[src/rtl/hazard_ctrl_pipe.sv]
// Load-use hazard detection, branch flush and EX/MEM/WB control-bundle pipeline
// for a classic five-stage pipeline, with a saturating stall performance counter.
module hazard_ctrl_pipe #(
  parameter int CTRL_N       = 9,
  parameter int N_REG_ADDR   = 5,
  parameter int STALL_CYCLES = 1,
  parameter int N_PERF       = 16
) (
  input  logic                  clk,
  input  logic                  reset,
  input  logic [CTRL_N-1:0]     ctrl_id,
  input  logic                  id_mem_read,
  input  logic                  id_reg_write,
  input  logic [N_REG_ADDR-1:0] id_dest,
  input  logic [N_REG_ADDR-1:0] id_rs,
  input  logic [N_REG_ADDR-1:0] id_rt,
  input  logic                  id_uses_rt,
  input  logic                  branch_taken,
  output logic                  pc_write,
  output logic                  ifid_write,
  output logic                  ifid_flush,
  output logic                  ctrl_sel,
  output logic [CTRL_N-1:0]     ctrl_ex,
  output logic [CTRL_N-1:0]     ctrl_mem,
  output logic [CTRL_N-1:0]     ctrl_wb,
  output logic [N_REG_ADDR-1:0] ex_dest,
  output logic [N_REG_ADDR-1:0] mem_dest,
  output logic [N_REG_ADDR-1:0] wb_dest,
  output logic                  wb_reg_write,
  output logic [N_PERF-1:0]     stall_count
);

  typedef enum logic {RUN, STALL} state_t;

  localparam logic [1:0] REM_INIT = (STALL_CYCLES > 1) ? 2'(STALL_CYCLES - 2) : 2'd0;

  state_t                state_q, state_d;
  logic [1:0]            rem_q, rem_d;
  logic [N_PERF-1:0]     stall_count_q, stall_count_d;

  // mem_read is only consulted while the load sits in EX, so it is not kept further down
  logic [CTRL_N-1:0]     ctrl_ex_q, ctrl_ex_d;
  logic                  ex_mem_read_q, ex_mem_read_d;
  logic                  ex_reg_write_q, ex_reg_write_d;
  logic [N_REG_ADDR-1:0] ex_dest_q, ex_dest_d;

  logic [CTRL_N-1:0]     ctrl_mem_q, ctrl_mem_d;
  logic                  mem_reg_write_q, mem_reg_write_d;
  logic [N_REG_ADDR-1:0] mem_dest_q, mem_dest_d;

  logic [CTRL_N-1:0]     ctrl_wb_q, ctrl_wb_d;
  logic                  wb_reg_write_q, wb_reg_write_d;
  logic [N_REG_ADDR-1:0] wb_dest_q, wb_dest_d;

  logic hz;
  logic bubble;

  always_comb begin
    hz = (state_q == RUN) && ex_mem_read_q && (ex_dest_q != '0) &&
         ((ex_dest_q == id_rs) || (id_uses_rt && (ex_dest_q == id_rt)));
    bubble = !branch_taken && (hz || (state_q == STALL));

    // While reset is held the datapath controls read as free-running
    pc_write   = !(reset && bubble);
    ifid_write = !(reset && bubble);
    ifid_flush = reset && branch_taken;
    ctrl_sel   = reset && (bubble || branch_taken);
  end

  always_comb begin
    state_d       = state_q;
    rem_d         = rem_q;
    stall_count_d = stall_count_q;

    ctrl_wb_d      = ctrl_mem_q;
    wb_reg_write_d = mem_reg_write_q;
    wb_dest_d      = mem_dest_q;

    ctrl_mem_d      = ctrl_ex_q;
    mem_reg_write_d = ex_reg_write_q;
    mem_dest_d      = ex_dest_q;

    ctrl_ex_d      = ctrl_id;
    ex_mem_read_d  = id_mem_read;
    ex_reg_write_d = id_reg_write;
    ex_dest_d      = id_dest;

    if (branch_taken) begin
      ctrl_mem_d      = '0;
      mem_reg_write_d = 1'b0;
      mem_dest_d      = '0;
    end

    if (branch_taken || bubble) begin
      ctrl_ex_d      = '0;
      ex_mem_read_d  = 1'b0;
      ex_reg_write_d = 1'b0;
      ex_dest_d      = '0;
    end

    if (branch_taken) begin
      state_d = RUN;
      rem_d   = 2'd0;
    end else if (state_q == STALL) begin
      if (rem_q == 2'd0) state_d = RUN;
      else               rem_d   = rem_q - 2'd1;
    end else if (hz && (STALL_CYCLES > 1)) begin
      state_d = STALL;
      rem_d   = REM_INIT;
    end

    if (bubble && (stall_count_q != '1)) stall_count_d = stall_count_q + N_PERF'(1);
  end

  always_ff @(posedge clk) begin
    if (!reset) begin
      state_q         <= RUN;
      rem_q           <= 2'd0;
      stall_count_q   <= '0;
      ctrl_ex_q       <= '0;
      ex_mem_read_q   <= 1'b0;
      ex_reg_write_q  <= 1'b0;
      ex_dest_q       <= '0;
      ctrl_mem_q      <= '0;
      mem_reg_write_q <= 1'b0;
      mem_dest_q      <= '0;
      ctrl_wb_q       <= '0;
      wb_reg_write_q  <= 1'b0;
      wb_dest_q       <= '0;
    end else begin
      state_q         <= state_d;
      rem_q           <= rem_d;
      stall_count_q   <= stall_count_d;
      ctrl_ex_q       <= ctrl_ex_d;
      ex_mem_read_q   <= ex_mem_read_d;
      ex_reg_write_q  <= ex_reg_write_d;
      ex_dest_q       <= ex_dest_d;
      ctrl_mem_q      <= ctrl_mem_d;
      mem_reg_write_q <= mem_reg_write_d;
      mem_dest_q      <= mem_dest_d;
      ctrl_wb_q       <= ctrl_wb_d;
      wb_reg_write_q  <= wb_reg_write_d;
      wb_dest_q       <= wb_dest_d;
    end
  end

  assign ctrl_ex      = ctrl_ex_q;
  assign ctrl_mem     = ctrl_mem_q;
  assign ctrl_wb      = ctrl_wb_q;
  assign ex_dest      = ex_dest_q;
  assign mem_dest     = mem_dest_q;
  assign wb_dest      = wb_dest_q;
  assign wb_reg_write = wb_reg_write_q;
  assign stall_count  = stall_count_q;

endmodule

[config.mk]
export PLATFORM = asap7
export DESIGN_NAME = hazard_ctrl_pipe
export DESIGN_NICKNAME = d
export VERILOG_FILES = /design/src/rtl/hazard_ctrl_pipe.sv
export SDC_FILE = /design/constraint.sdc
export NUM_CORES = 1
export LEC_CHECK = 0
export ABC_AREA = 1
export BUFFER_PORTS_ARGS = -buffer_cell BUFx2_ASAP7_75t_R
export CORE_MARGIN = 2
export CORE_UTILIZATION = 40
export CORNER = BC
export DETAILED_ROUTE_END_ITERATION = 7
export PLACE_DENSITY = 0.67
export SLEW_MARGIN = 5
export SYNTH_ARGS = -nofsm -noshare
export SYNTH_HDL_FRONTEND = slang
export SYNTH_SLANG_ARGS = --single-unit
[constraint.sdc]
# times in ps, capacitances in fF
create_clock -name clk -period 265 [get_ports clk]
set_clock_uncertainty 20 [all_clocks]
set_input_delay 26.5 -clock clk [delete_from_list [all_inputs] [get_ports clk]]
set_output_delay 26.5 -clock clk [all_outputs]
set_load 2 [all_outputs]
[Word level (Yosys, flattened, before mapping)]
Index checks and enable logic that the tools add are counted.
Word-level totals
  register bits after elaboration: 65
  output and inout bits: 63
  word-level logic and storage cells: 42
Operators by class
  $add $sub $neg: 2
  equal/unequal tests: 3
  muxes and demuxes: 1
  bitwise operators: 3
  reductions and logical operators: 20
Operators by type and width (count)
  adder 16 x 1 -> 16 bit, second input constant: 1
  != test 16 bit, second input constant: 1
  == test 5 bit: 2
  logical AND 1 bit: 9
  nonzero test 5 bit: 1
  OR reduction 2 bit: 2
  logical OR 1 bit: 3
  inverter 1 bit: 3
  OR reduction 3 bit: 1
  logical NOT 1 bit: 2
  logical NOT 2 bit: 1
  AND reduction 2 bit: 1
  subtractor 2 x 1 -> 2 bit, second input constant: 1
  two-way mux 1 bit: 1

[Depth between registers and ports, before layout]
Gate-level depths: netlist (run 1).
  depth after elaboration: 8
  mapped depth: 10
  gate-level depth less buffers: 9

[Worst setup path after synthesis (run 1)]
No wires, ideal clock.
  path kind: register to output
  from: register ex_dest_q[2], in the netlist ex_dest[2]
  to: output pc_write
  arrival: 195.4 ps
  path slack: 23.1 ps
  stages on the path, launching flop included: 9
  buffers on the path: 1
  path through: DFFHQNx1 -> XNOR2x2 -> NOR2x1 -> NAND3x1 -> AOI21x1 -> OAI21x1 -> INVx1 -> NAND2x1 -> BUFx2
Between the ends
  longest elaborated chain between the ends: 8
  elaborated cells on any way between the ends: 11
  classes of those cells: eq/ne (2); reduce/logical (9)
RTL lines
  start, declared: RTL line 45  | logic [N_REG_ADDR-1:0] ex_dest_q, ex_dest_d;
  start signal, assigned: RTL line 137  | ex_dest_q <= ex_dest_d;
  == test 5 bit: RTL line 60  | ((ex_dest_q == id_rs) || (id_uses_rt && (ex_dest_q == id_rt)));
  logical AND 1 bit: RTL line 60
  logical OR 1 bit: RTL line 60
  logical AND 1 bit (*): RTL line 59  | hz = (state_q == RUN) && ex_mem_read_q && (ex_dest_q != '0) &&
  logical OR 1 bit (*): RTL line 61  | bubble = !branch_taken && (hz || (state_q == STALL));
  logical AND 1 bit (*): RTL line 61
  logical AND 1 bit (*)
  logical NOT 1 bit (*)
  end, declared: RTL line 19  | output logic pc_write,
Every way passes the cells marked *; elsewhere a longest branch is shown, timed or not.

[Worst setup path after layout (run 1)]
  from: register ex_dest_q[0], in the netlist ex_dest[0]
  to: output ctrl_sel
Between the ends
  longest elaborated chain between the ends: 8
  elaborated cells on any way between the ends: 11
  classes of those cells: eq/ne (2); reduce/logical (9)
RTL lines
  == test 5 bit: RTL line 60
  logical AND 1 bit: RTL line 60
  logical OR 1 bit: RTL line 60
  logical AND 1 bit (*): RTL line 59
  logical OR 1 bit (*): RTL line 61
  logical AND 1 bit (*): RTL line 61
  logical OR 1 bit (*): RTL line 67  | ctrl_sel = reset && (bubble || branch_taken);
  logical AND 1 bit (*): RTL line 67
  end, declared: RTL line 22  | output logic ctrl_sel,
Marks and branches as above.

==> impl_metrics.py, run 1 <==
metrics = {
    "yosys": {
        "seq_area_frac_synth": 0.458,
        "synthSimpleGateAreaFrac": 0.262,
        "yosys-top-cells-area": "DFFHQNx1, AND3x1, INVx1",
        "yosysTopAreaCell": "DFFHQNx1",
        "synth.most_common_cell": "DFFHQNx1",
        "ys_warn_count": 1,
        "synth_ff_type": "DFFHQNx1",
        "synth-adder-area-share": 0,
        "synth_async_sr_flop_share": 0,
        "synth_comb_area_leader": "simple AND/OR/NAND/NOR gates",
        "synth_commonest_cells": "DFFHQNx1, INVx1, AND3x1",
        "avgSynthCellArea_um2": 0.134,
        "synth_cells": 310,
        "ys_ff_latch": 65,
        "syn_nets": 340,
        "synth.top_cell.area_share": 0.458,
        "synth_area_um2": 41.4,
        "synth_cell_types": 27,
        "synth_compound_area_frac": 0.122,
        "synth_xor_area_frac": 0.0581,
    },
    "worst_setup_path": {
        "cp_slowest_stage_delay_ps": 54,
        "critPathLaunchType": "flop",
        "worstPathMaxFanout": 5,
        "crit_slowest_cell": "DFFHQNx2",
        "path_class": "reg -> out",
        "end_kind": "primary output",
        "cp.required_ps": 219,
        "path_cells": "XNOR2x2 > NOR2x1 > NAND3x1 > AOI21x1 > BUFx3 > NOR2x1 > AOI21x1 > BUFx3",
        "worstPathArrival_ps": 215,
    },
    "route": {
        "wirelength_um": 873,
        "routed_via_density": 5.27,
        "dr.pass1.iters": 4,
        "drt.antenna.violating_nets": 0,
        "vias": 2893,
        "drt-initial-drc-count": 55,
        "routedWlPerCell_um": 1.59,
        "drc_errors": 0,
    },
    "clock_network": {
        "cts.sinks": 65,
        "cts_tree": "built",
        "cts_buffers": 9,
        "cts_root_buffer": "BUFx2",
        "cts_buffer_depth": 2,
        "path_clk_slew_ps": 28,
        "clk_latency_ps": 47,
        "cts-htree-levels": 3,
    },
    "die": {
        "fp.dieH_um": 14.2,
        "core_area_um2": 101,
        "ios": 93,
        "fp.dieW_um": 14.2,
        "start_util": 0.411,
        "rows": 37,
        "die-area_um2": 201,
    },
    "timing": {
        "setup_slack_ps": 3.26,
        "fin_setup_tns_ps": 0,
        "setup_viol": 0,
        "slew_viol_final": 0,
        "max_freq_ghz": 3.82,
        "rsz0062_at_grt": "yes",
        "hold_ws_ps": 2.34,
        "tightest_slew_ps": 91.5,
        "period_needed_ps": 262,
        "relSlewSlack": 0.714,
        "hold_viol_final": 0,
        "post-route-period-util": 0.988,
    },
    "finish": {
        "layout.nets": 500,
        "instances_no_fill": 549,
        "diodes": 0,
        "final_core_util": 0.569,
        "layout-drive-gt1-share": 0.484,
        "finish.instance_area_um2": 57.4,
        "layout-area-overhead-vs-synth_pct": 38.6,
    },
    "power_and_ir_drop": {
        "powerDensity_nw_per_um2": 14300,
        "power.internal_mw": 0.629,
        "power.total_mw": 0.823,
        "p_sw_frac": 0.235,
        "peakVddDrop_v": 0.00467,
        "clkPwrFrac": 0.453,
        "comb_power_share": 0.088,
        "leakage_nw": 36.3,
        "netSwitchingPower_mw": 0.194,
        "seqPwrFrac": 0.459,
    },
    "run": {
        "maxCapViolCount": 0,
    },
    "placed_design": {
        "hpwl_um": 682,
        "place_congestion": 0.541,
        "postPlaceCellArea_um2": 50.1,
        "dp_cells": 473,
        "port_buffers": 92,
        "dp_slack_ps": 17.7,
    },
    "grt": {
        "grt-ovfl-total": 0,
        "grt.total_usage": 0.0545,
        "grt_pass1_vias": 2868,
        "grt_max_degree": 31,
        "grt_pass1_wl_mm": 1.39,
    },
    "min_path": {
        "hold_path.class": "in -> reg",
    },
    "outcome": {
        "outcome": "finished, final reports clean",
    },
}
## cell families (layout without fill, tap and decap cells)
| family | count (synthesis) | in the layout |
|---|---|---|
| DFF | 65 | 65 |
| buffers and inverters | 80 | 245 |
| AOI/OAI and AO/OA | 44 | 44 |
| and+or+nand+nor | 106 | 106 |
| xor gates and xnor gates | 15 | 15 |
## layout by cell type (no fill, tap or decap), drive strengths merged
cell     count
BUF        174
INV         69
DFFHQN      65
AND3        34
NOR2        34
NAND2       23
OAI21       19
AOI21       17
XOR2        10
AND2         7
XNOR2        5
NAND3        4
AO21         3
OA21         2
OA211        2
CKINVDC      2
NOR3         2
AND4         1
AOI211       1
OR2          1
## what timing repair did
action                                  4_1_cts  5_1_grt
hold buffers                                 50        6
setup buffers                                 3        1
endpoints found under the hold margin        43        6
pin swaps                                     3        1
gates resized for setup                       5        1
endpoints found under the setup margin        2        3
## power groups by stage
stage               Clock [mW]  Combinational, mW  Sequential (mW)
floorplan                    0             0.0346            0.392
global placement             0             0.0550            0.392
detailed placement           0             0.0553            0.393
CTS                      0.375             0.0703            0.378
global route             0.388             0.0757            0.379
finish                   0.372             0.0723            0.378
## registers in the layout, summed over array words and instances (netlist names), 2 cells and up
| register | cells |
|---|---|
| stall_count | 16 |
| ctrl_ex | 9 |
| ctrl_mem | 9 |
| ctrl_wb | 9 |
| ex_dest | 5 |
| mem_dest | 5 |
| wb_dest | 5 |
| rem_q | 2 |
## critical path, delay by kind of cell, from the launching register on
family | cells | cell delay (ps)
buffers and inverters | 2 | 33
flip-flops | 1 | 54
AO/OA/AOI/OAI | 2 | 24
AND/OR/NAND/NOR | 3 | 26
XOR/XNOR | 1 | 29
## path summary, 6_finish.rpt
path | start | endpoint | slack (ps) | cells after the start
max | ex_dest[0] | ctrl_sel | 3 | 8
min | ctrl_id[6] | ctrl_ex[6] | 2 | 5
max reg2reg | stall_count[0] | stall_count[2] | 13 | 10
min reg2reg | mem_dest[2] | wb_dest[2] | 14 | 1
## final cells by class
type	count	area, um^2
Clock inverter	3	0.744
Multi-Input combinational cell	165	18.3
Clock buffer	13	2.08
Timing Repair Buffer	161	12.0
Sequential cell	65	19.0
Fill cell	560	43.5
Inverter	68	3.06
Tap cell	74	2.16
## layer usage
metal,part of all wire,vias up,track usage,routed length (um)
M3,0.50,145,0.115,435
M4,0.088,70,0.0227,77
M1,-,1260,-,-
M7,0,-,0,0
M2,0.35,1418,0.100,304
M6,0,0,0,0
M5,0.064,0,0.0280,56
Power figures use the tool's default switching activity.
==> inputs of run 2 (changes only) <==
HOLD_SLACK_MARGIN = 8.0   (was default)
clock period = 290 ps   (was 265 ps; I/O delays follow)
==> run 2 against run 1 <==
Against the previous run:
- first-iteration DRC count rose by 31%
- power is 17% lower
- critical path type unchanged
- die area did not move
==> impl_metrics.py, run 2 (synthesized netlist as in run 1, its figures left out) <==
metrics = {
    "outcome": {
        "outcome": "finished, final reports clean",
    },
    "finish": {
        "final_common_cell": "BUFx2",
        "largest_reg_flops": 16,
        "layout-area-overhead-vs-synth_pct": 38.9,
        "layout-drive-gt1-share": 0.498,
        "diodes": 0,
        "layout_common_cells": "BUFx2, INVx1, DFFHQNx1, AND3x1, NOR2x1",
        "layout.nets": 511,
        "finish.instance_area_um2": 57.5,
        "final_core_util": 0.570,
    },
    "worst_setup_path": {
        "r2r_cells": 9,
        "critPathLaunchType": "flop",
        "crit_path_start": "ex_dest[2]",
        "cp_slowest_stage_delay_ps": 54,
        "crit_slowest_cell": "DFFHQNx2",
        "end_kind": "primary output",
        "r2r_start": "stall_count[0]",
        "path_class": "reg -> out",
        "cp.required_ps": 241,
        "worstPathArrival_ps": 232,
        "path_cells": "INVx2 > OAI21x1 > NOR2x1 > NAND3x1 > AOI21x1 > OAI21x1 > INVx2 > NAND2x1 > BUFx3",
        "worstPathMaxFanout": 5,
    },
    "route": {
        "dr.pass1.iters": 3,
        "wl_m3_um": 440,
        "drc_errors": 0,
        "vias": 3004,
        "route.m4.wl_um": 80,
        "m2_length_um": 304,
        "drt-initial-drc-count": 72,
        "wirelength_um": 897,
        "drt.antenna.violating_nets": 0,
        "routed_via_density": 5.36,
        "routedWlPerCell_um": 1.60,
    },
    "clock_network": {
        "clk_latency_ps": 49,
        "cts-htree-levels": 3,
        "cts_buffer_depth": 2,
        "cts_tree": "built",
        "cts_buffers": 9,
        "cts.sinks": 65,
        "cts_root_buffer": "BUFx2",
        "path_clk_slew_ps": 31,
    },
    "die": {
        "fp.dieW_um": 14.2,
        "rows": 37,
        "fp.dieH_um": 14.2,
        "start_util": 0.411,
        "core_area_um2": 101,
        "ios": 93,
        "die-area_um2": 201,
    },
    "power_and_ir_drop": {
        "clkPwrFrac": 0.389,
        "p_sw_frac": 0.281,
        "power.internal_mw": 0.489,
        "power.total_mw": 0.679,
        "comb_power_share": 0.103,
        "peakVddDrop_v": 0.00473,
        "powerDensity_nw_per_um2": 11800,
        "leakage_nw": 36.0,
        "netSwitchingPower_mw": 0.191,
        "seqPwrFrac": 0.509,
    },
    "min_path": {
        "hold_depth": 4,
        "hold_path.class": "in -> reg",
        "min_from": "reset",
    },
    "placed_design": {
        "postPlaceCellArea_um2": 49.8,
        "hpwl_um": 690,
        "place_congestion": 0.534,
        "port_buffers": 92,
    },
    "timing": {
        "hold_viol_final": 0,
        "fin_setup_tns_ps": 0,
        "slew_viol_final": 0,
        "relSlewSlack": 0.689,
        "tightest_slew_ps": 99.5,
        "rsz0062_at_grt": "yes",
        "setup_viol": 0,
        "post-route-period-util": 0.968,
        "max_freq_ghz": 3.56,
        "period_needed_ps": 281,
    },
    "run": {
        "maxCapViolCount": 0,
    },
    "grt": {
        "grt_pass1_wl_mm": 1.44,
        "grt.total_usage": 0.0565,
        "grt_max_degree": 23,
        "grt-ovfl-total": 0,
        "grt_pass1_vias": 3042,
    },
}
[run 2: cell type report]
| type | instances | area [um^2] |
|---|---|---|
| Fill cell | 541 | 43.4 |
| Clock inverter | 6 | 1.09 |
| Clock buffer | 10 | 1.09 |
| Timing Repair Buffer | 172 | 12.7 |
| Tap cell | 74 | 2.16 |
| Inverter | 68 | 3.06 |
| Sequential cell | 65 | 19.0 |
| Multi-Input combinational cell | 165 | 18.3 |
[run 2: critical path, delay by kind of cell, from the launching register on]
| family | cells | cell delay, ps |
|---|---|---|
| flip-flops | 1 | 54 |
| AO/OA/AOI/OAI | 3 | 50 |
| AND/OR/NAND/NOR | 3 | 39 |
| buffers and inverters | 3 | 37 |
[run 2: metal layers]
layer  track usage  vias to the layer above  part of all wire
M1               -                     1282                 -
M2           0.104                     1505              0.34
M3           0.116                      148              0.49
M4          0.0223                       69             0.089
M5          0.0341                        0             0.079
M6               0                        0                 0
M7               0                        -                 0
[run 2: path summary, 6_finish.rpt]
check	to	slack, ps
max reg2reg	stall_count[2]	22
min	stall_count[13]	10
max	ifid_write	9
min reg2reg	wb_reg_write	14
[run 2: metrics by stage]
stage | setup WS (ps) | hold slack (ps) | std cells
after detailed placement | 30.5 | 13.2 | 471
after floorplan | 45.6 | 9.01 | 310
after CTS | 0.525 | 8.87 | 555
after global placement | 34.1 | 13.2 | 471
final | 9.38 | 10.5 | 560
after global routing | -1.42 | 10.2 | 560
[run 2: power groups by stage]
stage | clock [mW] | combinational [mW] | sequential, mW
global placement | 0 | 0.0500 | 0.359
finish | 0.264 | 0.0697 | 0.346
floorplan | 0 | 0.0316 | 0.358
detailed placement | 0 | 0.0502 | 0.359
global route | 0.278 | 0.0728 | 0.346
CTS | 0.266 | 0.0685 | 0.346
[run 2: repair_timing]
action,4_1_cts,5_1_grt
pin swaps,0,5
endpoints found under the setup margin,2,2
hold buffers,68,0
resized for setup,2,6
endpoints found under the hold margin,40,0
setup buffers,0,5
==> inputs of run 3 (changes only) <==
CTS_BUF_LIST = BUFx4_ASAP7_75t_R   (was default)
==> run 3 against run 2 <==
Against the previous run:
- global-route usage is essentially flat
- critical path depth decreased by 1
- worst hold slack improved by 1.1 ps
- register-to-register slack better by 2 ps
- clock power fell by 5%
- combinational power down 2%
- maximum frequency grew 0.13%
- utilization is 0.55 points lower
- wire length down 1.2%
- power shrank 2.1%
- die area is the same
==> impl_metrics.py, run 3 (synthesized netlist as in run 1, its figures left out) <==
metrics = {
    "worst_setup_path": {
        "cp_slowest_stage_delay_ps": 53,
        "path_class": "reg -> out",
        "reg2reg_slack_ps": 25,
        "r2r_cells": 9,
        "crit_slowest_cell": "DFFHQNx2",
        "critPathLaunchType": "flop",
        "r2r_start": "stall_count[0]",
        "r2r_end": "stall_count[2]",
        "end_kind": "primary output",
        "cp.required_ps": 241,
        "path_cells": "XNOR2x2 > NOR2x1 > NAND3x1 > AOI21x1 > OAI21x1 > INVx2 > NAND2x1 > BUFx2",
        "worst-path-buf-inv": 2,
        "worstPathArrival_ps": 231,
        "crit_family": "flip-flops",
        "worstPathMaxFanout": 5,
    },
    "timing": {
        "relSlewSlack": 0.692,
        "rsz0062_at_grt": "no",
        "post-route-period-util": 0.966,
        "setup_viol": 0,
        "hold_viol_final": 0,
        "period_needed_ps": 280,
        "tightest_slew_ps": 98.6,
        "fin_setup_tns_ps": 0,
        "max_freq_ghz": 3.57,
        "slew_viol_final": 0,
    },
    "placed_design": {
        "hpwl_um": 690,
        "place_congestion": 0.534,
        "dp_cells": 471,
        "port_buffers": 92,
    },
    "finish": {
        "layout-drive-gt1-share": 0.491,
        "largest_reg_flops": 16,
        "layout-area-overhead-vs-synth_pct": 37.5,
        "diodes": 0,
        "instances_no_fill": 555,
        "layout.nets": 506,
        "layout_common_cells": "BUFx2, INVx1, DFFHQNx1, AND3x1, NOR2x1",
        "final_common_cell": "BUFx2",
    },
    "grt": {
        "grt-ovfl-total": 0,
        "gr-usage-m3": 0.119,
        "top_usage_layer": "M3",
        "grt_util_m4": 0.0261,
        "grt_pass1_wl_mm": 1.44,
        "grt_pass1_vias": 3012,
        "m2_usage": 0.104,
        "grt.total_usage": 0.0563,
        "grt_max_degree": 23,
    },
    "die": {
        "core_area_um2": 101,
        "die-area_um2": 201,
        "fp.dieH_um": 14.2,
        "fp.dieW_um": 14.2,
        "ios": 93,
        "start_util": 0.411,
        "rows": 37,
    },
    "clock_network": {
        "cts_buffers": 9,
        "clk_latency_ps": 48,
        "cts-htree-levels": 3,
        "cts_buffer_depth": 2,
        "cts.sinks": 65,
        "cts_root_buffer": "BUFx4",
        "cts_tree": "built",
        "path_clk_slew_ps": 21,
    },
    "route": {
        "wirelength_um": 886,
        "vias": 2960,
        "routed_via_density": 5.33,
        "drc_errors": 0,
        "drt.antenna.violating_nets": 0,
        "routedWlPerCell_um": 1.60,
        "dr.pass1.iters": 2,
        "drt-initial-drc-count": 72,
    },
    "min_path": {
        "hold_path.class": "in -> reg",
        "whs_endpoint": "stall_count[13]",
        "min_from": "reset",
        "hold_depth": 4,
    },
    "outcome": {
        "outcome": "finished, final reports clean",
    },
    "power_and_ir_drop": {
        "leakage_nw": 35.3,
        "peakVddDrop_v": 0.00515,
        "powerDensity_nw_per_um2": 11700,
    },
    "run": {
        "maxCapViolCount": 0,
    },
}
## run 3: stage by stage
stage / area [um^2] / setup WS, ps / hold WS (ps) / total power, mW / utilization
detailed placement: 49.8 / 30.5 / 13.2 / 0.409 / 0.494
finish: 57.0 / 9.74 / 11.6 / 0.665 / 0.565
CTS: 56.8 / 3.18 / 11.1 / 0.668 / 0.563
floorplan: 41.4 / 45.6 / 9.01 / 0.390 / -
global placement: 49.8 / 34.1 / 13.2 / 0.409 / 0.494
global route: 57.0 / 1.27 / 11.5 / 0.682 / 0.565
## run 3: worst max path at each step
stage | start | to | slack, ps | cells after the start
after floorplan | ex_dest[2] | pc_write | 46 | 8
after global placement | stall_count[0] | stall_count[0] | 34 | 9
after detailed placement | stall_count[0] | stall_count[0] | 31 | 9
after CTS | ex_dest[2] | ifid_write | 3 | 8
after global routing | ex_dest[2] | pc_write | 1 | 8
final | ex_dest[2] | ifid_write | 10 | 8
## run 3: report_power, final
part | leakage [nW] | total [mW] | internal [mW] | switching, mW
clock network | 1.30 | 0.251 | 0.0955 | 0.156
registers | 10.8 | 0.346 | 0.342 | 0.00374
logic | 23.2 | 0.0682 | 0.0376 | 0.0306
total | 35.3 | 0.665 | 0.475 | 0.190
## run 3: layout make-up
| class | count | area [um^2] |
|---|---|---|
| fillers | 537 | 43.9 |
| multi-input cells | 165 | 18.3 |
| clock inverters | 7 | 1.18 |
| inverters | 68 | 3.06 |
| well taps | 74 | 2.16 |
| repair buffers | 167 | 12.3 |
| clock buffers | 9 | 0.919 |
| flip-flops and latches | 65 | 19.0 |
## run 3: routing by layer
layer	wire length [um]	part of all wire
M2	304	0.34
M6	0	0
M4	81	0.091
M5	55	0.062
M3	443	0.50
M7	0	0
## run 3: worst reg2reg max path, stage delays in order (launching register included)
cell,delay [ps]
DFFHQNx1,53
NOR2x2,21
NAND3x2,19
NOR3x2,18
NAND2x2,18
NOR2x2,17
AND2x4,20
NOR2x2,40
NAND2x1,16
AOI21x1,11
## run 3: repair_timing
action,in CTS,in global routing
gates resized for setup,0,5
setup endpoints to repair,0,2
endpoints found under the hold margin,40,0
setup buffers,0,1
hold buffers,67,0
